`src/rtl/mcu_8bit_fetch_unit_if.sv`:
```
// Signal bundle between the mcu_8bit fetch unit, the decode/execute core and program memory.
// The master modport is the fetch unit's view; the slave modport is the core/memory side.
interface mcu_8bit_fetch_unit_if #(
  parameter int ADDR_W = 8,
  parameter int DATA_W = 8
);
  logic [ADDR_W-1:0] reset_pc_i;
  logic              halt_i;
  logic              branch_en_i;
  logic [ADDR_W-1:0] branch_target_i;
  logic              mem_rd_en_o;
  logic [ADDR_W-1:0] mem_addr_o;
  logic [DATA_W-1:0] mem_rdata_i;
  logic              mem_rvalid_i;
  logic [DATA_W-1:0] instr_data_o;
  logic [ADDR_W-1:0] instr_pc_o;
  logic              instr_valid_o;
  logic              instr_ready_i;
  logic [ADDR_W-1:0] current_pc_o;
  logic              fetch_err_o;

  modport master (
    input  reset_pc_i, halt_i, branch_en_i, branch_target_i,
    input  mem_rdata_i, mem_rvalid_i, instr_ready_i,
    output mem_rd_en_o, mem_addr_o, instr_data_o, instr_pc_o, instr_valid_o,
    output current_pc_o, fetch_err_o
  );

  modport slave (
    output reset_pc_i, halt_i, branch_en_i, branch_target_i,
    output mem_rdata_i, mem_rvalid_i, instr_ready_i,
    input  mem_rd_en_o, mem_addr_o, instr_data_o, instr_pc_o, instr_valid_o,
    input  current_pc_o, fetch_err_o
  );
endinterface

```
`src/rtl/mcu_8bit_fetch_unit.sv`:
```
// Instruction fetch stage of mcu_8bit: owns the PC, issues single outstanding memory reads and
// presents instructions over valid/ready. Optional macro FETCH_WRAP_TRAP_EN adds the pc_wrap trap.
module mcu_8bit_fetch_unit #(
  parameter int ADDR_W      = 8,
  parameter int DATA_W      = 8,
  parameter int TIMEOUT_CYC = 15
) (
  input  logic                  clk,
  input  logic                  rst_n,
  mcu_8bit_fetch_unit_if.master bus
`ifdef FETCH_WRAP_TRAP_EN
  ,
  output logic                  pc_wrap_o
`endif
);

  localparam logic [2:0] LOAD  = 3'd0;
  localparam logic [2:0] REQ   = 3'd1;
  localparam logic [2:0] WAIT  = 3'd2;
  localparam logic [2:0] VALID = 3'd3;
  localparam logic [2:0] FLUSH = 3'd4;
  localparam logic [2:0] HALT  = 3'd5;

  localparam int CNT_W = (TIMEOUT_CYC < 2) ? 1 : $clog2(TIMEOUT_CYC + 1);
  localparam logic [CNT_W-1:0] TMO_LAST = CNT_W'(TIMEOUT_CYC - 1);

  logic [2:0]        state_q, state_d;
  logic [ADDR_W-1:0] pc_q, pc_d;
  logic [ADDR_W-1:0] ipc_q, ipc_d;
  logic [DATA_W-1:0] idata_q, idata_d;
  logic              ivalid_q, ivalid_d;
  logic              err_q, err_d;
  logic [CNT_W-1:0]  tmo_q, tmo_d;
  logic              issue;
  logic              handshake;
  logic              tmo_hit;
`ifdef FETCH_WRAP_TRAP_EN
  logic              wrap_q, wrap_d;
`endif

  assign handshake = ivalid_q & bus.instr_ready_i;
  assign tmo_hit   = (tmo_q == TMO_LAST);

  always_comb begin
    state_d  = state_q;
    pc_d     = pc_q;
    ipc_d    = ipc_q;
    idata_d  = idata_q;
    ivalid_d = ivalid_q;
    err_d    = err_q;
    tmo_d    = tmo_q;
    issue    = 1'b0;
`ifdef FETCH_WRAP_TRAP_EN
    wrap_d   = wrap_q;
`endif
    case (state_q)
      LOAD: begin
        pc_d    = bus.reset_pc_i;
        state_d = REQ;
      end
      REQ: begin
        if (bus.branch_en_i) begin
          pc_d = bus.branch_target_i;
        end else if (!bus.halt_i) begin
          issue   = 1'b1;
          tmo_d   = '0;
          state_d = WAIT;
        end
      end
      // A redirect while a read is in flight keeps the request alive as FLUSH so its
      // response is swallowed; the timeout keeps counting against the same request.
      WAIT, FLUSH: begin
        if (bus.branch_en_i) begin
          pc_d = bus.branch_target_i;
        end
        if (bus.mem_rvalid_i) begin
          if (state_q == WAIT && !bus.branch_en_i) begin
            idata_d  = bus.mem_rdata_i;
            ipc_d    = pc_q;
            pc_d     = pc_q + 1'b1;
            ivalid_d = 1'b1;
            state_d  = VALID;
`ifdef FETCH_WRAP_TRAP_EN
            if (&pc_q) begin
              wrap_d = 1'b1;
            end
`endif
          end else begin
            state_d = REQ;
          end
        end else if (tmo_hit) begin
          err_d   = 1'b1;
          state_d = HALT;
        end else begin
          tmo_d = tmo_q + 1'b1;
          if (bus.branch_en_i) begin
            state_d = FLUSH;
          end
        end
      end
      VALID: begin
        if (bus.branch_en_i) begin
          pc_d     = bus.branch_target_i;
          ivalid_d = 1'b0;
          state_d  = REQ;
        end else if (handshake) begin
          ivalid_d = 1'b0;
`ifdef FETCH_WRAP_TRAP_EN
          state_d  = (&ipc_q) ? HALT : REQ;
`else
          state_d  = REQ;
`endif
        end
      end
      HALT: begin
        state_d = HALT;
      end
      default: begin
        state_d = LOAD;
      end
    endcase
  end

  always_ff @(posedge clk or negedge rst_n) begin
    if (!rst_n) begin
      state_q  <= LOAD;
      pc_q     <= '0;
      ipc_q    <= '0;
      idata_q  <= '0;
      ivalid_q <= 1'b0;
      err_q    <= 1'b0;
      tmo_q    <= '0;
    end else begin
      state_q  <= state_d;
      pc_q     <= pc_d;
      ipc_q    <= ipc_d;
      idata_q  <= idata_d;
      ivalid_q <= ivalid_d;
      err_q    <= err_d;
      tmo_q    <= tmo_d;
    end
  end

`ifdef FETCH_WRAP_TRAP_EN
  always_ff @(posedge clk or negedge rst_n) begin
    if (!rst_n) begin
      wrap_q <= 1'b0;
    end else begin
      wrap_q <= wrap_d;
    end
  end

  assign pc_wrap_o = wrap_q;
`endif

  assign bus.mem_rd_en_o   = issue;
  assign bus.mem_addr_o    = pc_q;
  assign bus.instr_data_o  = idata_q;
  assign bus.instr_pc_o    = ipc_q;
  assign bus.instr_valid_o = ivalid_q;
  assign bus.current_pc_o  = pc_q;
  assign bus.fetch_err_o   = err_q;

endmodule

```
`src/flat_wrapper.sv`:
```
// flat-port wrapper written by rule: the top's interface ports become plain ports
module mcu_8bit_fetch_unit_flat 
#(
  parameter int ADDR_W      = 8,
  parameter int DATA_W      = 8,
  parameter int TIMEOUT_CYC = 15
)
  (clk, rst_n, bus_reset_pc_i, bus_halt_i, bus_branch_en_i, bus_branch_target_i, bus_mem_rdata_i, bus_mem_rvalid_i, bus_instr_ready_i, bus_mem_rd_en_o, bus_mem_addr_o, bus_instr_data_o, bus_instr_pc_o, bus_instr_valid_o, bus_current_pc_o, bus_fetch_err_o);
  mcu_8bit_fetch_unit_if #(.ADDR_W(ADDR_W), .DATA_W(DATA_W)) bus_i ();
  input  logic clk;
  input  logic rst_n;
  input wire logic [$bits(bus_i.reset_pc_i)-1:0] bus_reset_pc_i;
  input wire logic [$bits(bus_i.halt_i)-1:0] bus_halt_i;
  input wire logic [$bits(bus_i.branch_en_i)-1:0] bus_branch_en_i;
  input wire logic [$bits(bus_i.branch_target_i)-1:0] bus_branch_target_i;
  input wire logic [$bits(bus_i.mem_rdata_i)-1:0] bus_mem_rdata_i;
  input wire logic [$bits(bus_i.mem_rvalid_i)-1:0] bus_mem_rvalid_i;
  input wire logic [$bits(bus_i.instr_ready_i)-1:0] bus_instr_ready_i;
  output wire logic [$bits(bus_i.mem_rd_en_o)-1:0] bus_mem_rd_en_o;
  output wire logic [$bits(bus_i.mem_addr_o)-1:0] bus_mem_addr_o;
  output wire logic [$bits(bus_i.instr_data_o)-1:0] bus_instr_data_o;
  output wire logic [$bits(bus_i.instr_pc_o)-1:0] bus_instr_pc_o;
  output wire logic [$bits(bus_i.instr_valid_o)-1:0] bus_instr_valid_o;
  output wire logic [$bits(bus_i.current_pc_o)-1:0] bus_current_pc_o;
  output wire logic [$bits(bus_i.fetch_err_o)-1:0] bus_fetch_err_o;
  assign bus_i.reset_pc_i = bus_reset_pc_i;
  assign bus_i.halt_i = bus_halt_i;
  assign bus_i.branch_en_i = bus_branch_en_i;
  assign bus_i.branch_target_i = bus_branch_target_i;
  assign bus_i.mem_rdata_i = bus_mem_rdata_i;
  assign bus_i.mem_rvalid_i = bus_mem_rvalid_i;
  assign bus_i.instr_ready_i = bus_instr_ready_i;
  assign bus_mem_rd_en_o = bus_i.mem_rd_en_o;
  assign bus_mem_addr_o = bus_i.mem_addr_o;
  assign bus_instr_data_o = bus_i.instr_data_o;
  assign bus_instr_pc_o = bus_i.instr_pc_o;
  assign bus_instr_valid_o = bus_i.instr_valid_o;
  assign bus_current_pc_o = bus_i.current_pc_o;
  assign bus_fetch_err_o = bus_i.fetch_err_o;
  mcu_8bit_fetch_unit #(.ADDR_W(ADDR_W), .DATA_W(DATA_W), .TIMEOUT_CYC(TIMEOUT_CYC)) u_core (.clk(clk), .rst_n(rst_n), .bus(bus_i));
endmodule
```
`config.mk`:
```
export PLATFORM = asap7
export DESIGN_NAME = mcu_8bit_fetch_unit_flat
export DESIGN_NICKNAME = d
export VERILOG_FILES = /design/src/rtl/mcu_8bit_fetch_unit_if.sv /design/src/rtl/mcu_8bit_fetch_unit.sv /design/src/flat_wrapper.sv
export SDC_FILE = /design/constraint.sdc
export NUM_CORES = 1
export LEC_CHECK = 0
export ABC_AREA = 1
export BUFFER_PORTS_ARGS = -buffer_cell BUFx3_ASAP7_75t_R
export CORE_ASPECT_RATIO = 1.1
export CORE_MARGIN = 1
export CORE_UTILIZATION = 55
export CORNER = BC
export CTS_CLUSTER_SIZE = 12
export DETAILED_ROUTE_END_ITERATION = 6
export PLACE_DENSITY = 0.85
export SYNTH_ARGS = -nofsm -noshare
export SYNTH_HDL_FRONTEND = slang
export SYNTH_SLANG_ARGS = --single-unit
```
`constraint.sdc`:
```
# times in ps, capacitances in fF
create_clock -name clk -period 230 [get_ports clk]
set_input_delay 23 -clock clk [delete_from_list [all_inputs] [get_ports clk]]
set_output_delay 23 -clock clk [all_outputs]
set_load 10 [all_outputs]
```
==> impl_metrics.env, run 1 <==
export IMPL_vias=2511
export IMPL_p_leak_uw=0.0231
export IMPL_ys_seq_area_share_pct=36.1
export IMPL_gp_congestion=0.511
export IMPL_grt_pass1_vias=2516
export IMPL_min_path_type="primary input to asynchronous set/reset pin"
export IMPL_track_usage_pct=8.93
export IMPL_synthesis_instances=267
export IMPL_ioPinCount=65
export IMPL_cts_buffers=5
export IMPL_yosys_warnings=1
export IMPL_synth_area_um2=34.7
export IMPL_start_kind="flip-flop"
export IMPL_synth_seq_cells=33
export IMPL_cp_required_ps=207
export IMPL_tns_ps=0
export IMPL_start_util_pct=57.1
export IMPL_die_y_um=10.3
export IMPL_wl_per_cell_um=1.59
export IMPL_drive_gt1_share_pct=34.7
export IMPL_max_cap_viol_count=0
export IMPL_final_util_pct=72.3
export IMPL_cp_arrival_ps=191
export IMPL_die_w_um=9.57
export IMPL_synthFlopType="DFFASRHQNx1"
export IMPL_hold_viol=1
export IMPL_slew_headroom_pct=73.1
export IMPL_drt_antenna_violating_nets=0
export IMPL_grt_pass1_wl_mm=1.14
export IMPL_power_uw=1890
export IMPL_fillers=336
export IMPL_async_flop_share_pct=100
export IMPL_synth_cell_types=28
export IMPL_insertion_delay_ps=38
export IMPL_clkTransAtPathRegs_ps=24
export IMPL_clock_skew_ps=3.62
export IMPL_htreeDepth=2
export IMPL_worstMarginPinSlew_ps=86.1
export IMPL_post_route_min_period_ps=214
export IMPL_grt_ovfl_total=0
export IMPL_status="complete, but fails checks"
export IMPL_clock_path_buffers=2
export IMPL_area_growth_pct=26.6
export IMPL_setup_viol=0
export IMPL_peakVddDrop_v=0.00753
export IMPL_ys_top_cells_by_area="DFFASRHQNx1 36%, NOR2x1 9.8%, AOI21x1 7.7%"
export IMPL_die_area_um2=98.8
export IMPL_finalCritPeriodShare_pct=93.2
export IMPL_synth_most_common_cell="NOR2x1"
export IMPL_syn_area_per_cell_um2=0.130
export IMPL_vias_per_cell=5.85
export IMPL_max_freq_mhz=4660
export IMPL_powerDensity_nw_per_um2=43000
export IMPL_wl_um=682
export IMPL_cp_end_kind="primary output"
export IMPL_ctsResizeCount=0
export IMPL_nNetsFinal=398
export IMPL_synth_top_area_share_pct=36.1
export IMPL_synthTopCellsByCount="39 x NOR2x1, 36 x INVx1, 33 x DFFASRHQNx1"
export IMPL_worst_r2r_cell_count=6
export IMPL_cts_root_buffer="BUFx2"
export IMPL_violations="hold timing"
export IMPL_grt_max_degree=34
export IMPL_tritoncts="done"
export IMPL_n_antenna_cell=0
export IMPL_synth_area_leader_cell="DFFASRHQNx1"
export IMPL_drc=0
export IMPL_crit_fanout=4
export IMPL_setup_worst_path_class="flip-flop to primary output"
export IMPL_io_buffers=64
export IMPL_drv_slew=0
export IMPL_dr_pass1_iters=2
export IMPL_drt_initial_drc_count=16
export IMPL_core_area_um2=60.8
export IMPL_cts_sinks=33
export IMPL_hpwl_um=528
export IMPL_rows=30
export IMPL_whs_ps=-0.00585
export IMPL_grt_setup_unrepaired="no"
logic make-up (layout without fill, tap and decap cells):
logic type / after synthesis / after routing / share of synthesized area [%]
AO/OA/AOI/OAI: 78 / 78 / 24.2
XOR/XNOR: 3 / 3 / 1.39
buffers and inverters: 58 / 128 / 10.6
flip-flops: 33 / 33 / 36.1
other: 1 / 33 / 0.126
AND/OR/NAND/NOR: 94 / 94 / 27.7
area by class of cell:
cell class	count	area, µm²	area share (%)
inverter	41	2.01	4.58
tap	60	1.75	3.98
clock buffer	8	0.904	2.06
sequential	33	12.5	28.5
tie	33	1.44	3.29
timing repair buffer	79	6.84	15.6
multi-input combinational	175	18.5	42.1
state kept, by name, summed over array words and instances, names as in the netlist:
| signal | flops |
|---|---|
| u_core.bus.instr_pc_o | 8 |
| u_core.tmo_q | 4 |
| u_core.bus.fetch_err_o | 1 |
| u_core.bus.current_pc_o | 8 |
| u_core.bus.instr_data_o | 8 |
| u_core.state_q | 3 |
| u_core.bus.instr_valid_o | 1 |
worst paths after layout:
check,endpoint,from,slack (ps)
hold reg to reg,u_core.bus.fetch_err_o,u_core.bus.fetch_err_o,39
setup / recovery,bus_mem_rd_en_o,u_core.state_q[1],16
setup reg to reg,u_core.tmo_q[2],u_core.state_q[1],28
min in group clk,u_core.bus.instr_data_o[0],bus_mem_rdata_i[0],6
hold / removal,u_core.bus.instr_pc_o[5],rst_n,-0.006
max in group asynchronous,u_core.bus.instr_data_o[2],rst_n,208
critical path, cell delays in order, from the launching register on:
cell	delay (ps)
DFFASRHQNx1	66
NAND3x1	41
NOR2x2	19
BUFx3	26
power breakdown:
part,switching [µW],total [µW],internal [µW],leakage (µW)
sequential,96.0,444,348,0.00380
clock,76.0,169,93.3,0.000718
combinational,836,1280,442,0.0186
timing repair:
action / CTS / global route
setup buffers: 1 / 1
hold endpoints to repair: 41 / 0
endpoints found under the setup margin: 1 / 1
hold buffers: 9 / 0
through the flow:
step / cells / hold slack, ps / area [µm²] / setup WS (ps)
finish: 429 / -0.00585 / 43.9 / 15.6
global route: 429 / 0.0712 / 43.9 / 9.84
CTS: 428 / 2.76 / 43.8 / 3.99
detailed placement: 410 / 33.7 / 42.2 / 32.3
global placement: 410 / 34.1 / 42.2 / 34.6
floorplan: 299 / 6.10 / 36.1 / 56.8
metal layers:
metal | wire length [µm] | part of all wire, % | track usage [%]
M2 | 231 | 34 | 19.6
M3 | 351 | 51 | 17.7
M4 | 73 | 11 | 3.57
M5 | 25 | 3.7 | 2.75
M6 | 0 | 0 | 0
M7 | 0 | 0 | 0
cell usage in the layout (no fill, tap or decap), types with 3 or more instances in the layout:
cell and count:
INVx1 36, NAND2x1 25, BUFx2 15, NAND2x2 5, AO21x1 15, OA21x2 8
BUFx3 69, DFFASRHQNx1 33, AND3x1 10, NOR2x2 4, OAI21x1 19, AO21x2 12
NAND3x1 5, XOR2x2 3, AOI21x1 23, TIEHIx1 33, NOR2x1 39
(Power assumes the default switching activity.)
==> run 2: changes to the inputs <==
MAX_ROUTING_LAYER = M5   (was unset)
==> run 2 against run 1 <==
Net effect: sequential power is 2% higher; hold slack better by 2.8 ps; highest routed layer unchanged; sequential share of layout area hardly changed; wire length is 2.1% lower; clock skew is 0.91 ps lower; the flow now finishes without violations; via count is 2.0% higher; critical path type unchanged; first-iteration DRC count grew to 4.8 times the previous value; maximum frequency is 2.4% lower; worst setup slack worse by 5.3 ps; clock power is 25% lower; die area stayed put; core utilization is 0.072 points lower.
==> impl_metrics.env, run 2 (synthesis results as in run 1) <==
export IMPL_r2r_slack_ps=30
export IMPL_p_leak_uw=0.0231
export IMPL_grt_setup_unrepaired="no"
export IMPL_post_route_min_period_ps=220
export IMPL_peakVddDrop_v=0.00789
export IMPL_die_y_um=10.3
export IMPL_area_growth_pct=26.5
export IMPL_grt_max_degree=34
export IMPL_ioPinCount=65
export IMPL_gp_congestion=0.539
export IMPL_drive_gt1_share_pct=34.9
export IMPL_setup_viol=0
export IMPL_start_util_pct=57.1
export IMPL_worstSetupEndpoint="bus_mem_rd_en_o"
export IMPL_crit_fanout=4
export IMPL_rows=30
export IMPL_powerDensity_nw_per_um2=42300
export IMPL_worst_r2r_cell_count=6
export IMPL_nNetsFinal=401
export IMPL_drt_initial_drc_count=76
export IMPL_ctsResizeCount=0
export IMPL_cp_arrival_ps=197
export IMPL_n_antenna_cell=0
export IMPL_die_w_um=9.57
export IMPL_cp_end_kind="primary output"
export IMPL_hold_viol=0
export IMPL_worstMarginPinSlew_ps=83.4
export IMPL_worstReg2RegEnd="u_core.bus.instr_data_o[4]"
export IMPL_slew_headroom_pct=73.9
export IMPL_cts_sinks=33
export IMPL_max_freq_mhz=4550
export IMPL_tritoncts="done"
export IMPL_dr_pass1_iters=3
export IMPL_min_path_type="primary input to asynchronous set/reset pin"
export IMPL_wl_m2_um=246
export IMPL_wl_per_cell_um=1.55
export IMPL_grt_pass1_vias=2441
export IMPL_io_buffers=64
export IMPL_final_common_cell="BUFx3"
export IMPL_setup_worst_path_class="flip-flop to primary output"
export IMPL_finalCritPeriodShare_pct=95.5
export IMPL_status="completed"
export IMPL_die_area_um2=98.8
export IMPL_htreeDepth=2
export IMPL_drv_slew=0
export IMPL_max_cap_viol_count=0
export IMPL_cts_root_buffer="BUFx2"
export IMPL_grt_ovfl_total=0
export IMPL_fin_area_um2=43.9
export IMPL_insertion_delay_ps=36
export IMPL_whs_ps=2.79
export IMPL_clock_skew_ps=2.71
export IMPL_wl_um=668
export IMPL_clock_path_buffers=2
export IMPL_wl_m3_um=329
export IMPL_dpl_instance_area_um2=42.3
export IMPL_tns_ps=0
export IMPL_hpwl_um=519
export IMPL_r2r_start="u_core.state_q[1]"
export IMPL_clkTransAtPathRegs_ps=22
export IMPL_layout_common_cells="72 x BUFx3, 39 x NOR2x1, 36 x INVx1, 33 x DFFASRHQNx1, 33 x TIEHIx1"
export IMPL_drt_antenna_violating_nets=0
export IMPL_vias=2561
export IMPL_cts_buffers=5
export IMPL_vias_per_cell=5.96
export IMPL_start_kind="flip-flop"
export IMPL_fillers=330
export IMPL_cp_required_ps=207
export IMPL_core_area_um2=60.8
export IMPL_track_usage_pct=11.0
export IMPL_startpoint="u_core.state_q[1]"
export IMPL_drc=0
export IMPL_m4_length_um=67
export IMPL_grt_pass1_wl_mm=1.08
run 2: cell count changes in the layout (fill, tap and decap cells not counted):
cell / delta
BUFx3: +3
BUFx12: -1
BUFx2: -1
run 2: how the worst min path moves through the flow:
stage | startpoint | to | slack (ps) | cells past startpoint
3_5_place_dp | rst_n | u_core.bus.instr_pc_o[5] | 34 | 1
3_3_place_gp | rst_n | u_core.bus.instr_data_o[0] | 34 | 1
6_report | rst_n | u_core.bus.instr_pc_o[5] | 3 | 2
2_1_floorplan | rst_n | u_core.bus.current_pc_o[0] | 6 | 0
5_1_grt | rst_n | u_core.bus.instr_pc_o[5] | 3 | 2
4_1_cts | rst_n | u_core.bus.instr_pc_o[5] | 4 | 2
run 2: repair_timing:
item / CTS / global route
setup endpoints to repair: 0 / 1
setup buffers: 0 / 4
endpoints found under the hold margin: 41 / 0
hold buffers: 9 / 0
run 2: report_power, final:
| group | switching (µW) | internal, µW | total, µW | leakage (µW) |
|---|---|---|---|---|
| Sequential | 103 | 348 | 451 | 0.00380 |
| Combinational | 831 | 446 | 1280 | 0.0189 |
| Clock | 68.3 | 58.7 | 127 | 0.000446 |
| Total | 1000 | 853 | 1860 | 0.0231 |
run 2: worst max-delay path, cell delays in order, from the launching register on:
cell,delay (ps)
DFFASRHQNx1,69
NAND3x1,44
NOR2x2,20
BUFx3,25
run 2: per-stage QoR:
stage	std cells	utilization, %	total power (µW)	setup slack (ps)
final	430	72.2	1860	10.3
after detailed placement	411	69.5	1720	29.0
after global placement	411	69.5	1710	32.0
after floorplan	299	-	1500	56.8
after global routing	430	72.2	1910	5.48
after CTS	426	71.6	1850	1.87
run 2: routing by layer:
metal  vias up  GRT usage (%)  part of all wire [%]
M7           -              -                     0
M6           0              -                     0
M5           0           2.41                   3.9
M4          33           2.68                    10
M3         152           16.9                    49
M2        1365           18.9                    37
M1        1011              -                     -
run 2: area by class of cell:
| cell class | count | area [µm²] | share of cell area (%) |
|---|---|---|---|
| multi-input cells | 175 | 18.5 | 42.1 |
| flip-flops and latches | 33 | 12.5 | 28.5 |
| repair buffers | 82 | 7.10 | 16.2 |
| inverters | 41 | 2.01 | 4.58 |
| well taps | 60 | 1.75 | 3.99 |
| tie cells | 33 | 1.44 | 3.29 |
| clock buffers | 6 | 0.598 | 1.36 |
